**src/rtl/store_buffer.sv**
```systemverilog
// In-order store buffer between execute and the data-memory write port.
// Stores drain head-first; loads can forward from the youngest matching store.
module store_buffer #(
    parameter int DEPTH  = 8,
    parameter int ADDR_W = 20,
    parameter int DATA_W = 16
) (
    input  logic                       clock,
    input  logic                       reset,
    input  logic                       st_valid,
    input  logic [ADDR_W-1:0]          st_addr,
    input  logic [DATA_W-1:0]          st_data,
    output logic                       st_ready,
    input  logic                       drain_hold,
    output logic [ADDR_W-1:0]          wr_addr,
    output logic [DATA_W-1:0]          wr_data,
    output logic                       wr_enable,
    input  logic [ADDR_W-1:0]          ld_addr,
    output logic                       ld_hit,
    output logic [DATA_W-1:0]          ld_data,
    output logic [$clog2(DEPTH):0]     count,
    output logic                       empty
);

    localparam int PTR_W = $clog2(DEPTH);
    localparam int CNT_W = PTR_W + 1;

    logic [PTR_W-1:0]  head;
    logic [PTR_W-1:0]  tail;
    logic [ADDR_W-1:0] addr_mem [DEPTH];
    logic [DATA_W-1:0] data_mem [DEPTH];
    logic              push;
    logic              pop;

    assign empty     = (count == '0);
    assign st_ready  = (count < CNT_W'(DEPTH));
    assign wr_enable = !empty && !drain_hold;
    assign push      = st_valid && st_ready;
    assign pop       = wr_enable;
    assign wr_addr   = empty ? '0 : addr_mem[head];
    assign wr_data   = empty ? '0 : data_mem[head];

    // NOTE: state registers use non-blocking assignments so every flop samples pre-edge values.
    always_ff @(posedge clock or posedge reset) begin
        if (reset) begin
            head  <= '0;
            tail  <= '0;
            count <= '0;
        end else begin
            if (push) tail <= tail + 1'b1;
            if (pop)  head <= head + 1'b1;
            case ({push, pop})
                2'b10:   count <= count + 1'b1;
                2'b01:   count <= count - 1'b1;
                default: count <= count;
            endcase
        end
    end

    // NOTE: entry storage is deliberately not reset; head/tail/count decide which entries are live.
    always_ff @(posedge clock) begin
        if (push) begin
            addr_mem[tail] <= st_addr;
            data_mem[tail] <= st_data;
        end
    end

    // Walk oldest to youngest so the last match seen is the youngest store.
    always_comb begin
        // NOTE: defaults first, so no path through this block can infer a latch.
        logic [PTR_W-1:0] idx;
        ld_hit  = 1'b0;
        ld_data = '0;
        idx     = '0;
        for (int k = 0; k < DEPTH; k++) begin
            idx = head + PTR_W'(k);
            if ((CNT_W'(k) < count) && (addr_mem[idx] == ld_addr)) begin
                ld_hit  = 1'b1;
                ld_data = data_mem[idx];
            end
        end
    end

endmodule

```
**config.mk**
```make
export PLATFORM = ihp-sg13g2
export DESIGN_NAME = store_buffer
export DESIGN_NICKNAME = d
export VERILOG_FILES = /design/src/rtl/store_buffer.sv
export SDC_FILE = /design/constraint.sdc
export NUM_CORES = 1
export LEC_CHECK = 0
export BUFFER_PORTS_ARGS = -buffer_cell sg13g2_buf_2
export CAP_MARGIN = 20
export CORE_ASPECT_RATIO = 1.5
export CORE_UTILIZATION = 52
export DETAILED_ROUTE_END_ITERATION = 10
export PLACE_DENSITY = 0.76
export SYNTH_ARGS = -nofsm -noshare
export SYNTH_HDL_FRONTEND = slang
export SYNTH_SLANG_ARGS = --single-unit
export TNS_END_PERCENT = 30
```
**constraint.sdc**
```tcl
create_clock -name clock -period 2.1 [get_ports clock]
set_input_delay 0.105 -clock clock [delete_from_list [all_inputs] [get_ports clock]]
set_output_delay 0.105 -clock clock [all_outputs]
set_load 0.03 [all_outputs]
```
==> impl_metrics.prom, run 1 <==
# TYPE chip_impl_metric gauge
chip_impl_info{name="run_status",value="complete, but fails checks"} 1
chip_impl_info{name="violations",value="negative setup slack"} 1
chip_impl_info{name="rsz0062_at_grt",value="true"} 1
chip_impl_metric{name="post_detailed_route_wirelength_per_cell",unit="um"} 35.1
chip_impl_metric{name="worstPathRequired",unit="ns"} 2.00
chip_impl_metric{name="postLayoutSetupSlackWorst",unit="ns"} -0.831
chip_impl_metric{name="final_min_period_over_clock_period",unit="%"} 140
chip_impl_metric{name="num_antenna_cells",unit=""} 0
chip_impl_metric{name="wire_length_of_the_first_global_routing_pass",unit="mm"} 188
chip_impl_metric{name="drcViolationCount",unit=""} 0
chip_impl_metric{name="syn2layout_area_growth",unit="%"} 23.7
chip_impl_metric{name="ios",unit=""} 120
chip_impl_metric{name="ys_warn_count",unit=""} 1
chip_impl_metric{name="critical_path_arrival",unit="ns"} 2.83
chip_impl_metric{name="place.detailed.hpwl",unit="mm"} 103
chip_impl_metric{name="drt_first_iter_violations",unit=""} 2298
chip_impl_info{name="cpMostUsedCell",value="sg13g2_buf_2"} 1
chip_impl_info{name="setup.worst_path.end_class",value="primary output"} 1
chip_impl_metric{name="power_switching_share",unit="%"} 34.2
chip_impl_metric{name="worst_skew_pair.late_latency",unit="ns"} 0.28
chip_impl_info{name="crit_chain",value="buf_8 > buf_2 > mux4_1 > xnor2_1 > buf_1 > buf_1 > nor4_2 > a22oi_1 > nor4_2 > buf_2 > buf_8 > a221oi_1 > or4_1 > a221oi_1 > o21ai_1 > buf_2"} 1
chip_impl_metric{name="clock-skew-final",unit="ns"} 0.00869
chip_impl_metric{name="maxSlewViolCount",unit=""} 0
chip_impl_info{name="synth_comb_area_leader",value="multiplexers"} 1
chip_impl_info{name="cts_root_buffer",value="sg13g2_buf_16"} 1
chip_impl_metric{name="grt.overflow.total",unit=""} 0
chip_impl_metric{name="internal_power",unit="mW"} 28.2
chip_impl_metric{name="synthesis.area",unit="sq um"} 48400
chip_impl_metric{name="yosys.area_share.simple",unit="%"} 8.64
chip_impl_metric{name="relSlewSlack",unit="%"} 79.6
chip_impl_metric{name="port_buffers",unit=""} 119
chip_impl_metric{name="cap_violations",unit=""} 0
chip_impl_metric{name="critical_path.max_stage_delay",unit="ns"} 0.26
chip_impl_metric{name="pwr_density_cell",unit="nW/um^2"} 716
chip_impl_metric{name="die_area",unit="sq um"} 116000
chip_impl_metric{name="die_x",unit="um"} 284
chip_impl_metric{name="floorplan.initialDensity",unit="%"} 52.5
chip_impl_metric{name="num-nets-final",unit=""} 3720
chip_impl_metric{name="power.clock.fraction",unit="%"} 12.3
chip_impl_metric{name="drive_above_1_share",unit="%"} 13.0
chip_impl_metric{name="setup_violations",unit=""} 17
chip_impl_metric{name="switchingPower",unit="mW"} 14.6
chip_impl_info{name="critPathLaunchType",value="flop"} 1
chip_impl_info{name="layout.cells.most_common",value="sg13g2_mux2_1"} 1
chip_impl_metric{name="yosys-mux-area-fraction",unit="%"} 40.6
chip_impl_metric{name="crit_path_max_fanout",unit=""} 8
chip_impl_info{name="startpoint",value="head[0]"} 1
chip_impl_metric{name="clock-sinks",unit=""} 298
chip_impl_metric{name="xor_xnor_share_of_the_synthesized_area",unit="%"} 4.89
chip_impl_info{name="hp-class",value="input port to flop"} 1
chip_impl_info{name="timing.setup.critical_path_class",value="flop to primary output"} 1
chip_impl_metric{name="final_period_minus_worst_setup_slack",unit="ns"} 2.93
chip_impl_metric{name="worst_slew_pin_slew",unit="ns"} 0.512
chip_impl_metric{name="placeableCoreArea",unit="sq um"} 92100
chip_impl_metric{name="postSynthAreaPerCell",unit="sq um"} 19.0
chip_impl_metric{name="fin_worst_hold_slack",unit="ns"} 0.0761
chip_impl_metric{name="route.detailed.vias_per_inst",unit=""} 6.84
chip_impl_metric{name="postLayoutCellArea",unit="sq um"} 59800
chip_impl_metric{name="numCtsBuffers",unit=""} 47
chip_impl_metric{name="ant_nets",unit=""} 0
chip_impl_metric{name="number_of_global_route_vias_before_repair",unit=""} 24100
chip_impl_metric{name="placed_area",unit="sq um"} 56300
chip_impl_info{name="final_cell_mix",value="812 x sg13g2_mux2_1, 788 x sg13g2_buf_1, 295 x sg13g2_dfrbpq_1"} 1
chip_impl_metric{name="syn-instance-count",unit=""} 2549
chip_impl_metric{name="drt_first_pass_iters",unit=""} 5
chip_impl_metric{name="fmax",unit="MHz"} 341
chip_impl_metric{name="via_count",unit=""} 25100
chip_impl_metric{name="largest_net_degree_at_the_start_of_global_routing",unit=""} 9
chip_impl_metric{name="std_cell_rows",unit=""} 98
chip_impl_metric{name="synth.yosys.seq_area_share",unit="%"} 30.2
chip_impl_info{name="min_from",value="st_addr[6]"} 1
chip_impl_info{name="slowest_stage",value="sg13g2_mux4_1"} 1
chip_impl_metric{name="maximum_root_to_sink_buffer_count",unit=""} 3
chip_impl_metric{name="h-tree-depth",unit=""} 3
chip_impl_metric{name="grtUsageTotal",unit="%"} 14.1
chip_impl_metric{name="worst_ir_drop_vdd",unit="uV"} 11600
chip_impl_metric{name="clk_pin_slew",unit="ns"} 0.03
chip_impl_metric{name="power_leakage",unit="nW"} 2490
chip_impl_metric{name="tap_cells",unit=""} 0
chip_impl_metric{name="synth_cell_types",unit=""} 38
chip_impl_info{name="tritoncts",value="done"} 1
chip_impl_metric{name="postSynthRegisterBits",unit=""} 298
chip_impl_metric{name="drv_fanout",unit=""} 0
chip_impl_metric{name="setup_tns",unit="ns"} -13.28
chip_impl_metric{name="initial_antenna_violation_count",unit=""} 0
chip_impl_info{name="reg2reg_from",value="count[3]"} 1
chip_impl_metric{name="drt-total-wl",unit="mm"} 128
chip_impl_metric{name="sequentialPowerShare",unit="%"} 27.3
chip_impl_metric{name="power.share.combinational",unit="%"} 60.3
chip_impl_metric{name="place_congestion",unit=""} 0.656
chip_impl_metric{name="final_hold_viol_count",unit=""} 0
chip_impl_metric{name="die_height",unit="um"} 409
chip_impl_metric{name="synth_compound_gate_area_share",unit="%"} 5.99
## cell usage after synthesis
cell type	instances	area share [%]
sg13g2_mux2_1	815	31
sg13g2_buf_8	47	2.3
sg13g2_nand3b_1	5	0.13
sg13g2_a22oi_1	35	0.79
sg13g2_buf_2	58	1.1
sg13g2_inv_1	31	0.35
sg13g2_nor4_2	3	0.14
sg13g2_inv_2	1	0.015
sg13g2_nor3_1	53	0.99
sg13g2_a221oi_1	57	1.7
sg13g2_a21oi_1	72	1.4
sg13g2_mux2_2	3	0.12
sg13g2_nor4_1	27	0.61
sg13g2_or2_1	3	0.056
sg13g2_nor2b_1	61	1.1
sg13g2_buf_1	235	3.5
sg13g2_nand4_1	30	0.68
sg13g2_nor2_2	2	0.045
sg13g2_nand2_2	1	0.023
sg13g2_nand3_1	41	0.77
sg13g2_or4_1	21	0.63
sg13g2_nand2b_1	33	0.62
sg13g2_xor2_1	20	0.60
sg13g2_nand2_1	88	1.3
sg13g2_or3_1	2	0.053
sg13g2_nor2_1	36	0.54
sg13g2_o21ai_1	82	1.5
sg13g2_buf_4	41	1.2
sg13g2_tiehi	1	0.015
sg13g2_and4_1	5	0.15
sg13g2_mux4_1	125	9.8
sg13g2_xnor2_1	143	4.3
sg13g2_a21o_1	23	0.60
sg13g2_nor2b_2	1	0.026
sg13g2_and2_1	33	0.62
sg13g2_buf_16	13	1.2
sg13g2_dfrbpq_1	298	30
sg13g2_and3_1	4	0.11
## critical path, delay by kind of cell, from the launching register on
kind | cells | cell delay, ns
mux | 1 | 0.26
flops | 1 | 0.22
xor+xnor | 1 | 0.17
compound gates | 4 | 0.48
buf+inv | 7 | 0.82
simple gates | 3 | 0.58
## power groups by stage
stage,clock (mW),combinational (mW),sequential [mW]
after floorplan,0,17.9,10.9
after global placement,0,23.6,11.6
after detailed placement,0,24.2,11.7
after CTS,5.30,25.1,11.7
after global routing,5.51,27.0,11.9
final,5.29,25.8,11.7
## per-layer routing
metal   GRT usage (%)  wire length, um
Metal2           36.2            62600
Metal3           18.8            48500
Metal4           3.58            16800
Metal5              0              402
## worst paths after layout
check	endpoint	slack, ns	cells past startpoint
worst max-delay path	ld_data[12]	-0.83	16
worst min-delay path	addr_mem[1][6]	0.08	2
worst max register to register	addr_mem[7][3]	0.24	8
worst min register to register	data_mem[0][0]	0.33	1
max in group asynchronous	count[3]	1.63	3
min in group asynchronous	head[1]	0.15	2
## flip-flops by register name, indices dropped and copies added (netlist names)
signal	count
addr_mem	160
data_mem	128
count	4
head	3
tail	3
## layout make-up
type,instances,area [sq um]
clock buffer,50,2270
fill,4304,32300
inverter,32,176
multi-input combinational,1824,29300
sequential,298,14600
tie,288,2090
timing repair buffer,1169,11400
## stage by stage
step | setup slack, ns | power [mW] | std cells | util (%)
2_1_floorplan | 0.000670 | 28.8 | 2836 | -
3_3_place_gp | -0.588 | 35.2 | 3567 | 61.1
3_5_place_dp | -0.753 | 35.9 | 3568 | 61.1
4_1_cts | -0.806 | 42.1 | 3648 | 64.6
5_1_grt | -0.984 | 44.4 | 3661 | 65.0
6_report | -0.831 | 42.8 | 3661 | 65.0
## logic make-up after synthesis
logic type             Yosys count
AO/OA/AOI/OAI                  269
XOR/XNOR                       163
buffers and inverters          426
flip-flops                     298
multiplexers                   943
other                            1
AND/OR/NAND/NOR                449
## timing repair
item                                    in CTS  in global routing
pin swaps                                   55                 29
endpoints found under the setup margin      33                 39
resized for setup                          116                 31
setup buffers                               30                 13
hold buffers                                 0                  0
gates cloned                                 0                  0
Note: power is estimated with default switching activity, not from simulation.
==> inputs of run 2 (changes only) <==
--- a/config.mk
+++ b/config.mk
@@ -5,6 +5,7 @@
 export SDC_FILE = /design/constraint.sdc
 export NUM_CORES = 1
 export LEC_CHECK = 0
+export ABC_AREA = 1
 export BUFFER_PORTS_ARGS = -buffer_cell sg13g2_buf_2
 export CAP_MARGIN = 20
 export CORE_ASPECT_RATIO = 1.5
==> impl_metrics.prom, run 2 <==
# TYPE chip_impl_metric gauge
chip_impl_info{name="run_status",value="complete, but fails checks"} 1
chip_impl_info{name="violations",value="negative setup slack"} 1
chip_impl_info{name="hp-class",value="input port to flop"} 1
chip_impl_metric{name="postSynthAreaPerCell",unit="sq um"} 11.6
chip_impl_metric{name="floorplan.initialDensity",unit="%"} 52.6
chip_impl_info{name="synthDominantAreaCellType",value="sg13g2_dfrbpq_1"} 1
chip_impl_metric{name="grt.overflow.total",unit=""} 0
chip_impl_metric{name="r2r_cells",unit=""} 13
chip_impl_info{name="yosys.cell_count.top_type",value="sg13g2_nand2_1"} 1
chip_impl_info{name="grt.busiest_layer",value="Metal2"} 1
chip_impl_info{name="final_cell_mix",value="1,314 x sg13g2_nand2_1, 853 x sg13g2_buf_1, 629 x sg13g2_o21ai_1"} 1
chip_impl_metric{name="port_buffers",unit=""} 119
chip_impl_info{name="post_synth_most_frequent_cells",value="1,389 x sg13g2_nand2_1, 629 x sg13g2_o21ai_1, 353 x sg13g2_nor2_1, 305 x sg13g2_nand3_1, 298 x sg13g2_dfrbpq_1"} 1
chip_impl_metric{name="clock-sinks",unit=""} 298
chip_impl_info{name="layout.cells.most_common",value="sg13g2_nand2_1"} 1
chip_impl_metric{name="largest_register_ff_count",unit=""} 160
chip_impl_metric{name="relSlewSlack",unit="%"} 77.4
chip_impl_info{name="synth_top_flop_cell",value="sg13g2_dfrbpq_1"} 1
chip_impl_metric{name="worstPathRequired",unit="ns"} 2.00
chip_impl_metric{name="die_height",unit="um"} 413
chip_impl_metric{name="post_detailed_route_wirelength_per_cell",unit="um"} 26.4
chip_impl_metric{name="place.detailed.hpwl",unit="mm"} 122
chip_impl_metric{name="synth_cell_types",unit=""} 38
chip_impl_metric{name="number_of_global_route_vias_before_repair",unit=""} 29900
chip_impl_metric{name="fmax",unit="MHz"} 348
chip_impl_metric{name="route.detailed.vias_per_inst",unit=""} 6.13
chip_impl_metric{name="clock-skew-final",unit="ns"} 0.00988
chip_impl_metric{name="syn-instance-count",unit=""} 4278
chip_impl_metric{name="die_x",unit="um"} 287
chip_impl_info{name="largest-register",value="addr_mem"} 1
chip_impl_metric{name="critical_path_arrival",unit="ns"} 2.77
chip_impl_metric{name="maxSlewViolCount",unit=""} 0
chip_impl_metric{name="setup_tns",unit="ns"} -13.39
chip_impl_metric{name="num-nets-final",unit=""} 5692
chip_impl_info{name="tritoncts",value="done"} 1
chip_impl_metric{name="maximum_root_to_sink_buffer_count",unit=""} 3
chip_impl_metric{name="route.metal4.wl",unit="mm"} 26.6
chip_impl_metric{name="numCtsBuffers",unit=""} 47
chip_impl_metric{name="clk_pin_slew",unit="ns"} 0.03
chip_impl_metric{name="drive_above_1_share",unit="%"} 14.7
chip_impl_metric{name="via_count",unit=""} 34500
chip_impl_metric{name="crit_path_max_fanout",unit=""} 8
chip_impl_metric{name="syn2layout_area_growth",unit="%"} 28.7
chip_impl_metric{name="grt_util_metal3",unit="%"} 19.5
chip_impl_metric{name="synthesis.area",unit="sq um"} 49400
chip_impl_metric{name="drcViolationCount",unit=""} 0
chip_impl_metric{name="route.metal3.wl",unit="mm"} 50.5
chip_impl_metric{name="fin_worst_hold_slack",unit="ns"} 0.0989
chip_impl_metric{name="h-tree-depth",unit=""} 3
chip_impl_metric{name="drt_first_pass_iters",unit=""} 5
chip_impl_metric{name="grtUsageTotal",unit="%"} 16.0
chip_impl_metric{name="cap_violations",unit=""} 0
chip_impl_metric{name="final_min_period_over_clock_period",unit="%"} 137
chip_impl_metric{name="drt_first_iter_violations",unit=""} 3564
chip_impl_info{name="cts_root_buffer",value="sg13g2_buf_16"} 1
chip_impl_metric{name="std_cell_rows",unit=""} 99
chip_impl_metric{name="postLayoutSetupSlackWorst",unit="ns"} -0.773
chip_impl_metric{name="setup_violations",unit=""} 20
chip_impl_metric{name="placeableCoreArea",unit="sq um"} 93900
chip_impl_info{name="timing.setup.critical_path_class",value="flop to primary output"} 1
chip_impl_info{name="setup.worst_path.end_class",value="primary output"} 1
chip_impl_info{name="rsz0062_at_grt",value="true"} 1
chip_impl_metric{name="drv_fanout",unit=""} 0
chip_impl_info{name="synth.area.top_cells",value="sg13g2_dfrbpq_1 30%, sg13g2_nand2_1 20%, sg13g2_o21ai_1 12%"} 1
chip_impl_metric{name="largest_net_degree_at_the_start_of_global_routing",unit=""} 9
chip_impl_metric{name="drt-total-wl",unit="mm"} 149
chip_impl_metric{name="final_hold_viol_count",unit=""} 0
chip_impl_metric{name="groute.layer.metal4.usage",unit="%"} 4.57
chip_impl_metric{name="ant_nets",unit=""} 0
chip_impl_metric{name="yosysTopAreaCellShare",unit="%"} 29.5
chip_impl_metric{name="grt.metal2_usage",unit="%"} 42.4
chip_impl_metric{name="ys_warn_count",unit=""} 1
chip_impl_metric{name="initial_antenna_violation_count",unit=""} 5
chip_impl_metric{name="n_fill_cell",unit=""} 5016
chip_impl_metric{name="postSynthRegisterBits",unit=""} 298
chip_impl_metric{name="die_area",unit="sq um"} 118000
chip_impl_metric{name="hold_depth",unit=""} 4
chip_impl_metric{name="wire_length_of_the_first_global_routing_pass",unit="mm"} 217
chip_impl_metric{name="wirelength_metal2",unit="mm"} 71.2
chip_impl_metric{name="tap_cells",unit=""} 0
chip_impl_metric{name="worst_skew_pair.late_latency",unit="ns"} 0.29
chip_impl_metric{name="worst_slew_pin_slew",unit="ns"} 0.567
chip_impl_metric{name="final_period_minus_worst_setup_slack",unit="ns"} 2.87
chip_impl_info{name="largestRegisters",value="addr_mem: 160 flops, data_mem: 128 flops, count: 4 flops"} 1
chip_impl_metric{name="ios",unit=""} 120
chip_impl_metric{name="place_congestion",unit=""} 0.678
chip_impl_info{name="critPathLaunchType",value="flop"} 1
chip_impl_metric{name="synth.yosys.seq_area_share",unit="%"} 29.5
-- run 2: through the flow --
| stage | worst slack (ns) | instance area [sq um] | utilization [%] | instances |
|---|---|---|---|---|
| after floorplan | 0.0776 | 51500 | - | 4565 |
| after global placement | -0.427 | 58300 | 62.1 | 5483 |
| after detailed placement | -0.696 | 58400 | 62.1 | 5488 |
| after CTS | -0.687 | 62700 | 66.8 | 5620 |
| after global routing | -0.946 | 63600 | 67.7 | 5634 |
| final | -0.773 | 63600 | 67.7 | 5634 |
-- run 2: cells by family after synthesis --
family,Yosys count,share of synthesized area (%)
AOI/OAI and AO/OA,951,17.7
buffers and inverters,572,12.1
DFF,298,29.5
other,1,0.0147
xor gates and xnor gates,50,1.47
muxes,25,0.918
and+or+nand+nor,2381,38.2
-- run 2: per-layer routing --
layer	up-vias	share of wire, %
Metal5	-	0.30
Metal4	68	18
Metal1	16500	-
Metal2	15400	48
Metal3	2547	34
-- run 2: worst max-delay path, cell delays in order (launching register included) --
cell and delay (ns):
sg13g2_dfrbpq_2 0.20, sg13g2_buf_8 0.10, sg13g2_xnor2_1 0.17, sg13g2_buf_8 0.13, sg13g2_buf_16 0.08, sg13g2_buf_16 0.08, sg13g2_buf_16 0.07, sg13g2_o21ai_1 0.17
sg13g2_buf_1 0.12, sg13g2_a21oi_1 0.09, sg13g2_buf_1 0.08, sg13g2_a22oi_1 0.10, sg13g2_nand4_1 0.22, sg13g2_buf_4 0.14, sg13g2_nor4_2 0.16, sg13g2_buf_8 0.15
sg13g2_buf_1 0.12, sg13g2_a21oi_1 0.06, sg13g2_nand2_2 0.05, sg13g2_nand2_2 0.08, sg13g2_buf_8 0.10
-- run 2: cell type report --
| type | instances | area, sq um | share of cell area [%] |
|---|---|---|---|
| multi-input combinational | 3407 | 29300 | 46.1 |
| sequential | 298 | 14600 | 23.0 |
| timing repair buffer | 1343 | 13900 | 21.9 |
| clock buffer | 50 | 2270 | 3.57 |
| tie | 288 | 2090 | 3.29 |
| inverter | 247 | 1380 | 2.17 |
| antenna | 1 | 5.44 | 0.00856 |
-- run 2: what timing repair did --
action                                 in CTS  in global routing
pin swaps                                  66                 65
endpoints found under the hold margin      39                  2
hold buffers                               32                  1
setup endpoints to repair                  38                 40
resized for setup                         218                149
setup buffers                              50                 19
-- run 2: worst paths after layout --
kind	startpoint	to	slack, ns
min in group asynchronous	reset	count[2]	0.16
hold reg to reg	data_mem[2][11]	data_mem[2][11]	0.29
hold / removal	drain_hold	count[1]	0.1
max in group asynchronous	reset	head[0]	1.64
setup reg to reg	count[3]	data_mem[6][4]	0.31
setup / recovery	head[0]	ld_data[6]	-0.77
Power of run 2 is left out: the tool's default activity adds up to more than one toggle a clock period on the data nets, which glitch-free logic cannot reach.
==> inputs of run 3 (changes only) <==
==> constraint.sdc (replaced) <==
create_clock -name clock -period 2.1 [get_ports clock]
set_input_delay 0.105 -clock clock [delete_from_list [all_inputs] [get_ports clock]]
set_output_delay 0.105 -clock clock [all_outputs]
set_load 0.01 [all_outputs]
==> impl_metrics.prom, run 3 (synthesis results as in run 2) <==
# TYPE chip_impl_metric gauge
chip_impl_metric{name="h-tree-depth",unit=""} 3
chip_impl_metric{name="relSlewSlack",unit="%"} 78.0
chip_impl_metric{name="drt-total-wl",unit="mm"} 148
chip_impl_metric{name="final_hold_viol_count",unit=""} 0
chip_impl_info{name="slowest_stage",value="sg13g2_dfrbpq_2"} 1
chip_impl_metric{name="port_buffers",unit=""} 119
chip_impl_metric{name="fmax",unit="MHz"} 348
chip_impl_info{name="setup.worst_path.end_class",value="primary output"} 1
chip_impl_metric{name="number_of_global_route_vias_before_repair",unit=""} 29600
chip_impl_metric{name="crit_path_max_fanout",unit=""} 8
chip_impl_metric{name="worstPathRequired",unit="ns"} 2.00
chip_impl_metric{name="route.metal4.wl",unit="mm"} 27.1
chip_impl_metric{name="reg2reg_setup_slack",unit="ns"} 0.25
chip_impl_metric{name="die_area",unit="sq um"} 118000
chip_impl_metric{name="placeableCoreArea",unit="sq um"} 93900
chip_impl_info{name="timing.setup.critical_path_class",value="flop to primary output"} 1
chip_impl_info{name="cts_root_buffer",value="sg13g2_buf_16"} 1
chip_impl_info{name="tritoncts",value="done"} 1
chip_impl_metric{name="die_height",unit="um"} 413
chip_impl_info{name="violations",value="negative setup slack"} 1
chip_impl_metric{name="multi_input_area",unit="sq um"} 29400
chip_impl_metric{name="wire_length_of_the_first_global_routing_pass",unit="mm"} 214
chip_impl_metric{name="ant_nets",unit=""} 0
chip_impl_metric{name="post_detailed_route_wirelength_per_cell",unit="um"} 26.3
chip_impl_metric{name="numCtsBuffers",unit=""} 47
chip_impl_metric{name="drcViolationCount",unit=""} 0
chip_impl_metric{name="worst_skew_pair.late_latency",unit="ns"} 0.29
chip_impl_metric{name="postLayoutCellArea",unit="sq um"} 62900
chip_impl_metric{name="initial_antenna_violation_count",unit=""} 4
chip_impl_metric{name="num-nets-final",unit=""} 5674
chip_impl_metric{name="drt_first_pass_iters",unit=""} 6
chip_impl_metric{name="final_min_period_over_clock_period",unit="%"} 137
chip_impl_metric{name="maximum_root_to_sink_buffer_count",unit=""} 3
chip_impl_metric{name="place.detailed.hpwl",unit="mm"} 122
chip_impl_info{name="hp-class",value="input port to flop"} 1
chip_impl_metric{name="clk_pin_slew",unit="ns"} 0.03
chip_impl_metric{name="ios",unit=""} 120
chip_impl_metric{name="largest_register_ff_count",unit=""} 160
chip_impl_metric{name="drt_first_iter_violations",unit=""} 3461
chip_impl_metric{name="worst_slew_pin_slew",unit="ns"} 0.551
chip_impl_info{name="final_cell_mix",value="1,302 x sg13g2_nand2_1, 858 x sg13g2_buf_1, 629 x sg13g2_o21ai_1"} 1
chip_impl_metric{name="grt.overflow.total",unit=""} 0
chip_impl_metric{name="drv_fanout",unit=""} 0
chip_impl_info{name="critPathLaunchType",value="flop"} 1
chip_impl_metric{name="clock-sinks",unit=""} 298
chip_impl_metric{name="final_period_minus_worst_setup_slack",unit="ns"} 2.88
chip_impl_metric{name="grtUsageTotal",unit="%"} 15.8
chip_impl_metric{name="critical_path.max_stage_delay",unit="ns"} 0.19
chip_impl_metric{name="tap_cells",unit=""} 0
chip_impl_metric{name="cap_violations",unit=""} 0
chip_impl_metric{name="wirelength_metal2",unit="mm"} 70.8
chip_impl_metric{name="route.detailed.vias_per_inst",unit=""} 6.09
chip_impl_info{name="run_status",value="complete, but fails checks"} 1
chip_impl_metric{name="hold_depth",unit=""} 4
chip_impl_metric{name="die_x",unit="um"} 287
chip_impl_metric{name="placed_area",unit="sq um"} 57900
chip_impl_metric{name="clock-skew-final",unit="ns"} 0.0128
chip_impl_info{name="cpMostUsedCell",value="sg13g2_buf_1"} 1
chip_impl_metric{name="drive_above_1_share",unit="%"} 14.6
chip_impl_metric{name="critical_path_arrival",unit="ns"} 2.77
chip_impl_metric{name="syn2layout_area_growth",unit="%"} 27.4
chip_impl_info{name="rsz0062_at_grt",value="true"} 1
chip_impl_metric{name="maxSlewViolCount",unit=""} 0
chip_impl_metric{name="route.metal3.wl",unit="mm"} 49.3
chip_impl_metric{name="r2r_cells",unit=""} 10
chip_impl_metric{name="floorplan.initialDensity",unit="%"} 52.6
chip_impl_metric{name="setup_violations",unit=""} 18
chip_impl_metric{name="via_count",unit=""} 34200
chip_impl_info{name="layout.cells.most_common",value="sg13g2_nand2_1"} 1
chip_impl_info{name="largestRegisters",value="addr_mem: 160 flops, data_mem: 128 flops, count: 4 flops"} 1
chip_impl_metric{name="regArea",unit="sq um"} 14600
chip_impl_metric{name="postLayoutSetupSlackWorst",unit="ns"} -0.776
chip_impl_metric{name="place_congestion",unit=""} 0.657
chip_impl_metric{name="std_cell_rows",unit=""} 99
chip_impl_metric{name="n_fill_cell",unit=""} 5104
chip_impl_info{name="largest-register",value="addr_mem"} 1
chip_impl_metric{name="largest_net_degree_at_the_start_of_global_routing",unit=""} 9
run 3: metal layers:
layer | part of all wire [%] | vias to the layer above | GRT usage, %
Metal1 | - | 16500 | -
Metal2 | 48 | 15100 | 42.0
Metal3 | 33 | 2567 | 19.1
Metal4 | 18 | 68 | 4.67
Metal5 | 0.21 | - | 0
run 3: repair_timing:
item / 4_1_cts / 5_1_grt
pin swaps: 38 / 56
endpoints found under the setup margin: 33 / 40
gates resized for setup: 139 / 183
hold endpoints to repair: 38 / 1
setup buffers: 50 / 24
hold buffers: 32 / 1
run 3: per-stage QoR:
stage	util (%)	worst slack, ns	hold slack [ns]	TNS [ns]	cells
after floorplan	-	0.123	0.204	0	4565
after global placement	61.6	-0.440	0.277	-7.33	5456
after detailed placement	61.7	-0.584	0.282	-9.95	5460
after CTS	65.8	-0.721	0.0145	-12.85	5592
after global routing	67.0	-0.997	0.0600	-18.34	5616
final	67.0	-0.776	0.122	-13.11	5616
run 3: layout make-up:
cell class              instances  area share (%)
multi-input cells            3407            46.7
flip-flops and latches        298            23.2
repair buffers               1325            21.0
clock buffers                  50            3.60
tie cells                     288            3.32
inverters                     247            2.18
diodes                          1         0.00865
run 3: path summary, 6_finish.rpt:
| kind | start | end |
|---|---|---|
| min | drain_hold | count[1] |
| max | head[0] | wr_addr[16] |
| max in group asynchronous | reset | head[2] |
| max reg2reg | count[3] | addr_mem[5][13] |
| min reg2reg | data_mem[4][5] | data_mem[4][5] |
| min in group asynchronous | reset | count[0] |
run 3: worst max-delay path, delay by kind of cell, from the launching register on:
kind	cells	cell delay, ns
buf+inv	25	1.89
flops	1	0.19
compound gates	1	0.10
simple gates	3	0.28
Power of run 3 is left out for the same reason.
